### src/rtl/instr_fetch_queue_if.sv
// Bundle of fetch-side, redirect and decode-side signals of instr_fetch_queue.
// The queue uses the slave modport; the environment driving it uses master.
interface instr_fetch_queue_if #(
  parameter int unsigned DEPTH = 4
);
  logic [31:0]              fetch_addr;
  logic                     fetch_req;
  logic                     fetch_valid;
  logic [31:0]              fetch_instr;
  logic                     redirect;
  logic [31:0]              redirect_pc;
  logic                     deq;
  logic [31:0]              IFQ_Instr;
  logic [31:0]              IFQ_PC;
  logic                     IFQ_empty;
  logic [$clog2(DEPTH):0]   IFQ_count;

  modport slave (
    input  fetch_valid, fetch_instr, redirect, redirect_pc, deq,
    output fetch_addr, fetch_req, IFQ_Instr, IFQ_PC, IFQ_empty, IFQ_count
  );

  modport master (
    output fetch_valid, fetch_instr, redirect, redirect_pc, deq,
    input  fetch_addr, fetch_req, IFQ_Instr, IFQ_PC, IFQ_empty, IFQ_count
  );
endinterface

### src/rtl/instr_fetch_queue.sv
// Fetch PC owner plus circular {PC, instr} queue feeding decode; redirect flushes and restarts.
// Optional macro IFQ_BYPASS_EN forwards fetched data straight to decode while the queue is empty.
module instr_fetch_queue #(
  parameter int unsigned DEPTH     = 4,
  parameter logic [31:0] RESET_PC  = 32'h0000_0000,
  parameter logic [31:0] NOP_INSTR = 32'h0000_0013
) (
  input logic                clk,
  input logic                rst_n,
  instr_fetch_queue_if.slave bus
);
  localparam int unsigned      PTR_W    = $clog2(DEPTH);
  localparam int unsigned      CNT_W    = PTR_W + 1;
  localparam logic [CNT_W-1:0] FULL_CNT = CNT_W'(DEPTH);

  logic [PTR_W-1:0] head_q, head_d;
  logic [PTR_W-1:0] tail_q, tail_d;
  logic [CNT_W-1:0] count_q, count_d;
  logic [31:0]      pc_q, pc_d;

  logic [31:0] pc_mem    [DEPTH];
  logic [31:0] instr_mem [DEPTH];

  logic q_empty;
  logic fetch_req;
  logic fetch_take;
  logic bypass_hit;
  logic bypass_take;
  logic enq;
  logic deq_fire;

  assign q_empty    = (count_q == '0);
  assign fetch_req  = rst_n && !bus.redirect && (count_q != FULL_CNT);
  assign fetch_take = fetch_req && bus.fetch_valid;

`ifdef IFQ_BYPASS_EN
  assign bypass_hit = q_empty && fetch_take;
`else
  assign bypass_hit = 1'b0;
`endif

  // A bypassed word consumed by decode in the same cycle never touches storage.
  assign bypass_take = bypass_hit && bus.deq;
  assign enq         = fetch_take && !bypass_take;
  assign deq_fire    = bus.deq && !q_empty && !bus.redirect;

  always_comb begin
    head_d  = head_q;
    tail_d  = tail_q;
    count_d = count_q;
    pc_d    = pc_q;
    if (bus.redirect) begin
      head_d  = '0;
      tail_d  = '0;
      count_d = '0;
      pc_d    = bus.redirect_pc & 32'hFFFF_FFFC;
    end else begin
      if (fetch_take) pc_d   = pc_q + 32'd4;
      if (enq)        tail_d = tail_q + PTR_W'(1);
      if (deq_fire)   head_d = head_q + PTR_W'(1);
      if (enq && !deq_fire)      count_d = count_q + CNT_W'(1);
      else if (!enq && deq_fire) count_d = count_q - CNT_W'(1);
    end
  end

  always_ff @(posedge clk) begin
    if (!rst_n) begin
      head_q  <= '0;
      tail_q  <= '0;
      count_q <= '0;
      pc_q    <= RESET_PC;
    end else begin
      head_q  <= head_d;
      tail_q  <= tail_d;
      count_q <= count_d;
      pc_q    <= pc_d;
    end
  end

  always_ff @(posedge clk) begin
    if (enq) begin
      pc_mem[tail_q]    <= pc_q;
      instr_mem[tail_q] <= bus.fetch_instr;
    end
  end

  assign bus.fetch_addr = pc_q;
  assign bus.fetch_req  = fetch_req;
  assign bus.IFQ_count  = count_q;
  assign bus.IFQ_empty  = q_empty && !bypass_hit;
  assign bus.IFQ_Instr  = !q_empty   ? instr_mem[head_q] :
                          bypass_hit ? bus.fetch_instr   : NOP_INSTR;
  assign bus.IFQ_PC     = !q_empty   ? pc_mem[head_q]    :
                          bypass_hit ? pc_q              : 32'h0;
endmodule
### src/flat_wrapper.sv
// flat-port wrapper written by rule: the top's interface ports become plain ports
module instr_fetch_queue_flat 
#(
  parameter int unsigned DEPTH     = 4,
  parameter logic [31:0] RESET_PC  = 32'h0000_0000,
  parameter logic [31:0] NOP_INSTR = 32'h0000_0013
)
  (clk, rst_n, bus_fetch_valid, bus_fetch_instr, bus_redirect, bus_redirect_pc, bus_deq, bus_fetch_addr, bus_fetch_req, bus_IFQ_Instr, bus_IFQ_PC, bus_IFQ_empty, bus_IFQ_count);
  instr_fetch_queue_if #(.DEPTH(DEPTH)) bus_i ();
  input logic clk;
  input logic rst_n;
  input wire logic [$bits(bus_i.fetch_valid)-1:0] bus_fetch_valid;
  input wire logic [$bits(bus_i.fetch_instr)-1:0] bus_fetch_instr;
  input wire logic [$bits(bus_i.redirect)-1:0] bus_redirect;
  input wire logic [$bits(bus_i.redirect_pc)-1:0] bus_redirect_pc;
  input wire logic [$bits(bus_i.deq)-1:0] bus_deq;
  output wire logic [$bits(bus_i.fetch_addr)-1:0] bus_fetch_addr;
  output wire logic [$bits(bus_i.fetch_req)-1:0] bus_fetch_req;
  output wire logic [$bits(bus_i.IFQ_Instr)-1:0] bus_IFQ_Instr;
  output wire logic [$bits(bus_i.IFQ_PC)-1:0] bus_IFQ_PC;
  output wire logic [$bits(bus_i.IFQ_empty)-1:0] bus_IFQ_empty;
  output wire logic [$bits(bus_i.IFQ_count)-1:0] bus_IFQ_count;
  assign bus_i.fetch_valid = bus_fetch_valid;
  assign bus_i.fetch_instr = bus_fetch_instr;
  assign bus_i.redirect = bus_redirect;
  assign bus_i.redirect_pc = bus_redirect_pc;
  assign bus_i.deq = bus_deq;
  assign bus_fetch_addr = bus_i.fetch_addr;
  assign bus_fetch_req = bus_i.fetch_req;
  assign bus_IFQ_Instr = bus_i.IFQ_Instr;
  assign bus_IFQ_PC = bus_i.IFQ_PC;
  assign bus_IFQ_empty = bus_i.IFQ_empty;
  assign bus_IFQ_count = bus_i.IFQ_count;
  instr_fetch_queue #(.DEPTH(DEPTH), .RESET_PC(RESET_PC), .NOP_INSTR(NOP_INSTR)) u_core (.clk(clk), .rst_n(rst_n), .bus(bus_i));
endmodule
### config.mk
export PLATFORM = asap7
export DESIGN_NAME = instr_fetch_queue_flat
export DESIGN_NICKNAME = d
export VERILOG_FILES = /design/src/rtl/instr_fetch_queue_if.sv /design/src/rtl/instr_fetch_queue.sv /design/src/flat_wrapper.sv
export SDC_FILE = /design/constraint.sdc
export NUM_CORES = 1
export LEC_CHECK = 0
export BUFFER_PORTS_ARGS = -buffer_cell BUFx2_ASAP7_75t_R
export CORE_ASPECT_RATIO = 1.2
export CORE_MARGIN = 1.2
export CORE_UTILIZATION = 50
export CORNER = TC
export CTS_CLUSTER_SIZE = 30
export DETAILED_ROUTE_END_ITERATION = 12
export MAX_ROUTING_LAYER = M5
export PLACE_DENSITY = 0.71
export SLEW_MARGIN = 20
export SYNTH_ARGS = -nofsm -noshare
export SYNTH_HDL_FRONTEND = slang
export SYNTH_SLANG_ARGS = --single-unit
### constraint.sdc
# times in ps, capacitances in fF
create_clock -name clk -period 585 [get_ports clk]
set_clock_uncertainty 5 [all_clocks]
set_input_delay 117 -clock clk [delete_from_list [all_inputs] [get_ports clk]]
set_output_delay 117 -clock clk [all_outputs]
set_load 3 [all_outputs]
==> results.cfg, run 1 <==
[status]
status = finished clean

[cts]
root_buffer = BUFx8
clock_latency_ps = 87
cts_tree = done
hold_buffers = 0
postCtsSetupBuffers = 0
cts_max_path_buffers = 3
cts_buffers = 17
cts_resized = 0
clk_pin_slew_ps = 19
htree_levels = 1
numClockSinks = 287

[timing]
fin_crit_sh = 0.881
tightest_slew_ps = 222
drv_slew = 0
max_freq_mhz = 1940
rsz0062_at_grt = false
fin_ws_ps = 69.6
slew_headroom = 0.307
setup_viol = 0
finalHoldViolCount = 0
fin_setup_tns_ps = 0
fin_crit_ps = 515
hold_slack_ps = 49.2

[route]
drc = 0
drt_iter0_markers = 303
dr.pass1.iters = 4
via_per_inst = 7.44
drt-total-wl_mm = 4.20
wl_per_cell_um = 2.26
drtAntennaViolNets = 0
num_vias = 13800

[die]
start_util = 0.511
core.rowCount = 80
dieHeight_um = 24.4
core_area_um2 = 394
fp.dieW_um = 20.7
dieArea_um2 = 505
ioPinCount = 170

[global_route]
grt_overflow_total = 0
grt_pass1_wl_mm = 6.53
grtUsageTotal = 0.128
grt_pass1_vias = 12900
grt_max_degree = 63

[setup_path]
ff2ff_setup_slack_ps = 181
reg2regPathDepth = 7
crit_path_max_fanout = 46
critPathLaunchType = register
end_kind = output port
r2r-start = u_core.bus.IFQ_count[1]
crit_required_ps = 463
regToRegEndpoint = u_core.instr_mem[2][10]
crit_arrival_ps = 393
path_class = reg2out

[yosys]
synth_warnings = 1
yosys_register_bits = 287
synthesis.area_um2 = 201
seq_area_frac_synth = 0.416
ys_types = 34
syn_area_per_cell_um2 = 0.125
syn_inst = 1614

[place]
dp_slack_ps = 145
gp_congestion = 0.577
dpl.hpwl_mm = 2.64
dpl.cell_count = 1824
numPortBuffers = 163

[power_and_ir_drop]
intPower_uw = 1020
p_clk_frac = 0.321
p_comb_frac = 0.147
max-vdd-ir-drop_v = 0.00238
sw_frac_of_total = 0.251
pwr_density_cell_nw_per_um2 = 6250
power_frac_seq = 0.532
p_leak_uw = 0.215
p_sw_uw = 340

[finish]
diodes = 0
final_common_cell = DFFHQNx1
fin_util = 0.550
final_nets = 1753
area_growth_pct = 7.70
drive_above_1_share = 0.387
layout_common_cells = DFFHQNx1, NAND2x1, INVx1
layout.cells.non_filler = 1853

[flow_run]
max_cap_viol_count = 0

[min_path]
hp-start = u_core.pc_mem[0][31]
hold-path-endpoint = u_core.pc_mem[0][31]
worstHoldPathType = reg2reg
min_path_cells = 1
stage by stage:
step	total power [µW]	instance area, µm²
6_report	1360	217
4_1_cts	1360	217
3_3_place_gp	938	210
2_1_floorplan	905	202
3_5_place_dp	940	210
5_1_grt	1390	217
per-layer routing:
metal  vias to the layer above  GRT usage  wire, µm
M1                        5470          -         -
M2                        7560      0.227      1660
M3                         669      0.208      2060
M4                          90     0.0214       365
M5                           0     0.0202       111
M6                           0          -         0
M7                           -          -         0
cells by family after synthesis:
kind of cell,Yosys count,share of synthesized area
and+or+nand+nor,484,0.213
buffers and inverters,316,0.0917
DFF,287,0.416
other,1,0.000217
AOI/OAI and AO/OA,521,0.275
xor gates and xnor gates,4,0.00319
adders and majority gates,1,0.00101
power by group through the flow:
stage	sequential, µW	clock (µW)	combinational (µW)
2_1_floorplan	728	0	177
3_3_place_gp	740	0	197
3_5_place_dp	741	0	199
4_1_cts	722	439	200
5_1_grt	724	455	210
6_report	721	435	199
worst max path at each step:
stage                      start                 endpoint  slack, ps  cells past startpoint
finish                  register            bus_IFQ_PC[4]         70                      5
global route            register           bus_IFQ_PC[10]         53                      5
CTS                     register            bus_IFQ_PC[4]         67                      5
detailed placement         rst_n  u_core.instr_mem[2][10]        145                      8
global placement           rst_n  u_core.instr_mem[2][11]        145                      8
floorplan           bus_redirect  u_core.bus.IFQ_count[2]        194                     10
synth_stat cells:
cell        n  area (µm²)
OA21x2    141        14.4
OR2x2       9       0.787
XNOR2x2     3       0.481
AND2x2    138        12.1
AO21x1    141        12.3
OR5x1       2       0.233
FAx1        1       0.204
AOI21x1    61        7.12
AND3x1     17        1.49
NOR2x1     79        6.91
TIELOx1     1      0.0437
NOR3x1      3       0.481
AO32x2      1       0.131
AO22x1     13        1.71
AND4x1      7       0.714
INVx1     170        7.44
NAND3x1     1       0.160
OAI21x1     6       0.700
XOR2x2      1       0.160
OR4x1      13        1.33
BUFx2     128        9.33
OA31x2      1       0.219
AOI211x1    4       0.700
AO32x1     17        1.98
DFFHQNx1  287        83.7
AO211x2     1       0.233
AO222x2     1       0.175
BUFx3      13        1.14
INVx2       2       0.117
BUFx6f      3       0.437
NAND2x1   194        17.0
OR3x1      21        1.84
AO33x2      2       0.292
OA211x2   132        15.4
flip-flops by register name, summed over array words and instances (netlist names), named ones only:
name and cells:
u_core.bus.fetch_addr 30, u_core.pc_mem 120, u_core.instr_mem 128, u_core.tail_q 2
u_core.bus.IFQ_count 3, u_core.head_q 2
layout make-up:
class	instances	area, µm²
Inverter	172	7.57
Tie cell	4	0.175
Clock buffer	26	6.43
Multi-Input combinational cell	1010	99.2
Tap cell	160	4.67
Sequential cell	287	83.7
Fill cell	2113	177
Timing Repair Buffer	191	14.9
Clock inverter	3	0.262
worst max-delay path, stage by stage (launching register included):
cell	delay (ps)
DFFHQNx3	134
BUFx6f	61
NAND2x1	13
OA211x2	37
OA21x2	28
BUFx2	24
Power figures use the tool's default switching activity.
==> run 2: changes to the inputs <==
- PLACE_DENSITY: 0.71 -> 0.74
- clock period: 585 -> 460 ps (I/O delays scaled with it)
==> run 2 against run 1 <==
Against the previous run: the run now ends with setup timing unresolved; hold slack lost 23 ps; non-clock buffer count shrank 2; die area is the same; combinational power is 28% higher; sequential power increased by 27%; utilization is 0.20 points higher; global-route usage barely moved; final area grew 0.36%; critical path depth is 1 lower; highest routed layer unchanged.
==> results.cfg, run 2 (synthesized netlist as in run 1, its figures left out) <==
[timing]
slew_headroom = 0.467
tightest_slew_ps = 171
drv_slew = 0
max_freq_mhz = 2140
fin_crit_sh = 1.02
fin_crit_ps = 468
finalHoldViolCount = 0
fin_ws_ps = -8.03
setup_viol = 7
rsz0062_at_grt = false

[finish]
diodes = 0
final_nets = 1751
layout_common_cells = DFFHQNx1, NAND2x1, INVx1
drive_above_1_share = 0.385
regMostFlops = u_core.instr_mem
area_growth_pct = 8.08
final_area_um2 = 218
fin_util = 0.552
largest_reg_flops = 128
layout.cells.non_filler = 1849
final_common_cell = DFFHQNx1

[route]
via_per_inst = 7.38
drt-total-wl_mm = 4.19
drc = 0
drt_iter0_markers = 256
wl_per_cell_um = 2.27
drtAntennaViolNets = 0
num_vias = 13600
dr.pass1.iters = 4

[min_path]
hold-path-endpoint = u_core.instr_mem[0][13]
worstHoldPathType = in2reg
min_path_cells = 2
hp-start = bus_fetch_instr[13]

[global_route]
grt_max_degree = 121
grtUsageTotal = 0.128
grt_pass1_wl_mm = 6.50
grt_pass1_vias = 12500
grt_overflow_total = 0

[cts]
root_buffer = BUFx8
hold_buffers = 0
cts_tree = done
cts_resized = 0
numClockSinks = 287
htree_levels = 1
cts_buffers = 17
clk_pin_slew_ps = 17
postCtsSetupBuffers = 0
cts_max_path_buffers = 3
clock_latency_ps = 87

[setup_path]
critPathTopFamily = compound AO/OA/AOI/OAI gates
slowest_delay_ps = 84
reg2regPathDepth = 7
crit_arrival_ps = 371
ff2ff_setup_slack_ps = 73
crit_path_max_fanout = 120
crit_required_ps = 363
end_kind = output port
critPathSlowestCell = DFFHQNx3
regToRegEndpoint = u_core.instr_mem[3][16]
path_class = reg2out
r2r-start = u_core.bus.IFQ_count[0]
path_cells = BUFx16f, OA211x2, OA21x2, BUFx2
critPathLaunchType = register
path_buf_inv = 2

[flow_run]
max_cap_viol_count = 0

[place]
gp_congestion = 0.590
dpl.cell_count = 1822
dpl_cell_area_um2 = 210
numPortBuffers = 163
dpl.hpwl_mm = 2.69
dp_slack_ps = 62.6

[power_and_ir_drop]
finalPower_uw = 1760
max-vdd-ir-drop_v = 0.00318
p_leak_uw = 0.217
pwr_density_cell_nw_per_um2 = 8070

[die]
dieHeight_um = 24.4
start_util = 0.511
core_area_um2 = 394
ioPinCount = 170
fp.dieW_um = 20.7
dieArea_um2 = 505
core.rowCount = 80

[status]
violations = setup timing
status = finished with violations
run 2: worst reg2reg max path: cells and delay by family, from the launching register on:
kind / cells / stage delay, ps
AND/OR/NAND/NOR: 3 / 146
AO/OA/AOI/OAI: 2 / 47
flip-flops: 1 / 77
buffers and inverters: 2 / 95
run 2: where the power goes:
group / switching, µW / internal, µW
Sequential: 67.4 / 849
Combinational: 104 / 149
Clock: 264 / 322
run 2: metrics by stage:
step / TNS, ps / hold WS [ps]
finish: -39.1 / 26.7
global route: 0 / 22.0
CTS: 0 / 23.8
detailed placement: 0 / 49.9
global placement: 0 / 49.5
floorplan: 0 / 48.5
run 2: how the worst max path moves through the flow:
stage	from	to	slack, ps	depth (start not counted)
2_1_floorplan	bus_redirect	u_core.bus.IFQ_count[2]	94	10
3_3_place_gp	rst_n	u_core.instr_mem[3][16]	64	8
3_5_place_dp	rst_n	u_core.instr_mem[3][30]	63	8
4_1_cts	register	bus_IFQ_Instr[18]	2	4
5_1_grt	register	bus_IFQ_PC[11]	1	4
6_report	register	bus_IFQ_Instr[19]	-8	4
run 2: layer usage:
metal	vias up	global-route usage	wire length (µm)
M2	7380	0.221	1590
M1	5464	-	-
M6	0	-	0
M7	-	-	0
M4	106	0.0206	374
M5	0	0.0206	125
M3	687	0.213	2100
run 2: cell type report:
cell class,instances,area (µm²)
Clock buffer,25,6.91
Sequential cell,287,83.7
Clock inverter,2,0.452
Tie cell,4,0.175
Inverter,172,7.57
Fill cell,2056,177
Tap cell,160,4.67
Multi-Input combinational cell,1010,99.2
Timing Repair Buffer,189,15.0
==> run 3: changes to the inputs <==
- ABC_AREA: default -> 1
- PLACE_DENSITY: 0.74 -> 0.71
- clock period: 460 -> 520 ps (I/O delays scaled with it)
==> run 3 against run 2 <==
Against the previous run: the run now ends clean; clock power is 17% lower; final cell count is 5.8% lower; largest power group unchanged; utilization is 0.19 points lower; synthesized cell count is 8.2% lower; highest routed layer unchanged; final area is 3.0% lower; via count is 6.7% lower; sequential share of layout area is 1.2 points higher.
==> results.cfg, run 3 <==
[route]
drc = 0
num_vias = 12700
wl_per_cell_um = 2.22
dr.pass1.iters = 4
drt_iter0_markers = 218
drtAntennaViolNets = 0
drt-total-wl_mm = 3.86
via_per_inst = 7.31

[finish]
drive_above_1_share = 0.230
regMostFlops = u_core.instr_mem
largest_reg_flops = 128
fin_util = 0.550
final_nets = 1643
fill_cells = 2009
final_common_cell = AO21x1
diodes = 0
layout_common_cells = AO21x1, DFFHQNx1, NOR2x1
area_growth_pct = 7.88

[setup_path]
slowest_delay_ps = 73
path_class = reg2out
crit_required_ps = 411
critPathLaunch = u_core.bus.IFQ_count[1]
ff2ff_setup_slack_ps = 138
path_cells = INVx1, OR3x1, INVx4, BUFx6f, AOI21x1, BUFx2
critPathLaunchType = register
end_kind = output port
r2r-start = u_core.bus.IFQ_count[0]
reg2regPathDepth = 8
regToRegEndpoint = u_core.pc_mem[2][4]
crit_path_max_fanout = 27
critPathSlowestCell = DFFHQNx1
crit_arrival_ps = 385

[place]
dpl.hpwl_mm = 2.44
gp_congestion = 0.577
numPortBuffers = 163

[yosys]
synth_top_area_frac = 0.428
synth_warnings = 1
synthesis.area_um2 = 196
ys.flop_type = DFFHQNx1
yosys_register_bits = 287
syn_area_per_cell_um2 = 0.132
post-synth-top-area-cell = DFFHQNx1
syn_inst = 1481
yosysMostFrequentCell = AO21x1
ys_types = 33
netlist_top_cells_count = AO21x1, DFFHQNx1, NOR2x1, AO21x2, AOI21x1
seq_area_frac_synth = 0.428
async_reset_ff_frac = 0
synthTopCellsByArea = DFFHQNx1, AO21x1, NOR2x1

[cts]
clk_pin_slew_ps = 18
cts_tree = done
htree_levels = 1
numClockSinks = 287
cts_buffers = 17
clock_latency_ps = 88
cts_max_path_buffers = 3
root_buffer = BUFx8

[min_path]
worstHoldPathType = in2reg
min_path_cells = 3
hold-path-endpoint = u_core.bus.fetch_addr[23]
hp-start = bus_redirect_pc[23]

[power_and_ir_drop]
max-vdd-ir-drop_v = 0.00281
pwr_density_cell_nw_per_um2 = 7260
sw_frac_of_total = 0.257
intPower_uw = 1140
p_sw_uw = 394
p_leak_uw = 0.193
power_frac_seq = 0.519
p_comb_frac = 0.165
p_clk_frac = 0.316

[timing]
max_freq_mhz = 2020
fin_crit_sh = 0.950
fin_crit_ps = 494
tightest_slew_ps = 196
hold_slack_ps = 31.7
setup_viol = 0
drv_slew = 0
finalHoldViolCount = 0
fin_setup_tns_ps = 0
slew_headroom = 0.387
rsz0062_at_grt = false

[global_route]
grt_pass1_vias = 11900
grt_pass1_wl_mm = 6.05
grt_overflow_total = 0
use_m4 = 0.0168
grt_max_degree = 122
use_m2 = 0.226
grt_busiest_layer = M2
grt_use_m3 = 0.188
grtUsageTotal = 0.121

[flow_run]
max_cap_viol_count = 0

[die]
core_area_um2 = 384
core.rowCount = 79
ioPinCount = 170
start_util = 0.510
fp.dieW_um = 20.5
dieHeight_um = 24.1
dieArea_um2 = 492

[status]
status = finished clean
## run 3: changes by cell type in the layout (fill, tap and decap cells not counted), sizes merged, moves of 26 or more
| cell | delta |
|---|---|
| AOI21 | +32 |
| AOI22 | +26 |
| NAND2 | -154 |
| NOR2 | +198 |
| OA21 | -118 |
| AO21 | +355 |
| INV | -122 |
| AND2 | -130 |
| OA211 | -131 |
## run 3: worst max path at each step
stage                                    to  cells after the start
floorplan           u_core.bus.IFQ_count[2]                     14
global placement        u_core.pc_mem[2][8]                      9
detailed placement      u_core.pc_mem[2][9]                      9
CTS                       bus_IFQ_Instr[27]                      6
global route              bus_IFQ_Instr[27]                      6
finish                        bus_IFQ_PC[9]                      6
## run 3: repair_timing
item,in CTS,in global routing
gates resized for setup,1,0
setup buffers,4,0
hold buffers,0,0
hold endpoints to repair,0,0
setup endpoints to repair,24,0
## run 3: per-layer routing
metal | wire (µm) | vias up
M1 | - | 5182
M2 | 1600 | 6894
M3 | 1850 | 551
M4 | 295 | 99
M5 | 118 | 0
M6 | 0 | 0
M7 | 0 | -
## run 3: power by group through the flow
stage	sequential [µW]	clock [µW]	combinational, µW
6_report	796	484	252
5_1_grt	799	510	265
4_1_cts	797	492	254
3_5_place_dp	818	0	250
3_3_place_gp	817	0	249
2_1_floorplan	814	0	214
## run 3: cell families after synthesis
group           share of synthesized area
compound gates                      0.325
xor+xnor                          0.00574
fa+ha+maj                         0.00104
buf+inv                            0.0703
flops                               0.428
other cells                      0.000224
simple gates                        0.170
## run 3: critical path: cells and delay by family (launching register included)
family / cells / cell delay [ps]
AOI/OAI and AO/OA: 1 / 25
and+or+nand+nor: 1 / 64
DFF: 1 / 73
buffers and inverters: 4 / 108
## run 3: metrics by stage
stage | worst slack, ps | power (µW) | cell area (µm²) | std cells
global placement | 77.8 | 1070 | 204 | 1708
finish | 25.9 | 1530 | 211 | 1742
global route | 12.6 | 1570 | 211 | 1742
detailed placement | 76.4 | 1070 | 204 | 1708
floorplan | 85.8 | 1030 | 196 | 1484
CTS | 25.5 | 1540 | 211 | 1742
## run 3: area by class of cell
cell class	instances	area [µm²]	area share
tap	158	4.61	0.0218
multi-input combinational	1025	98.2	0.465
sequential	287	83.7	0.397
clock buffer	27	6.23	0.0295
inverter	49	2.29	0.0108
clock inverter	3	0.656	0.00311
timing repair buffer	189	15.2	0.0721
tie	4	0.175	0.000829
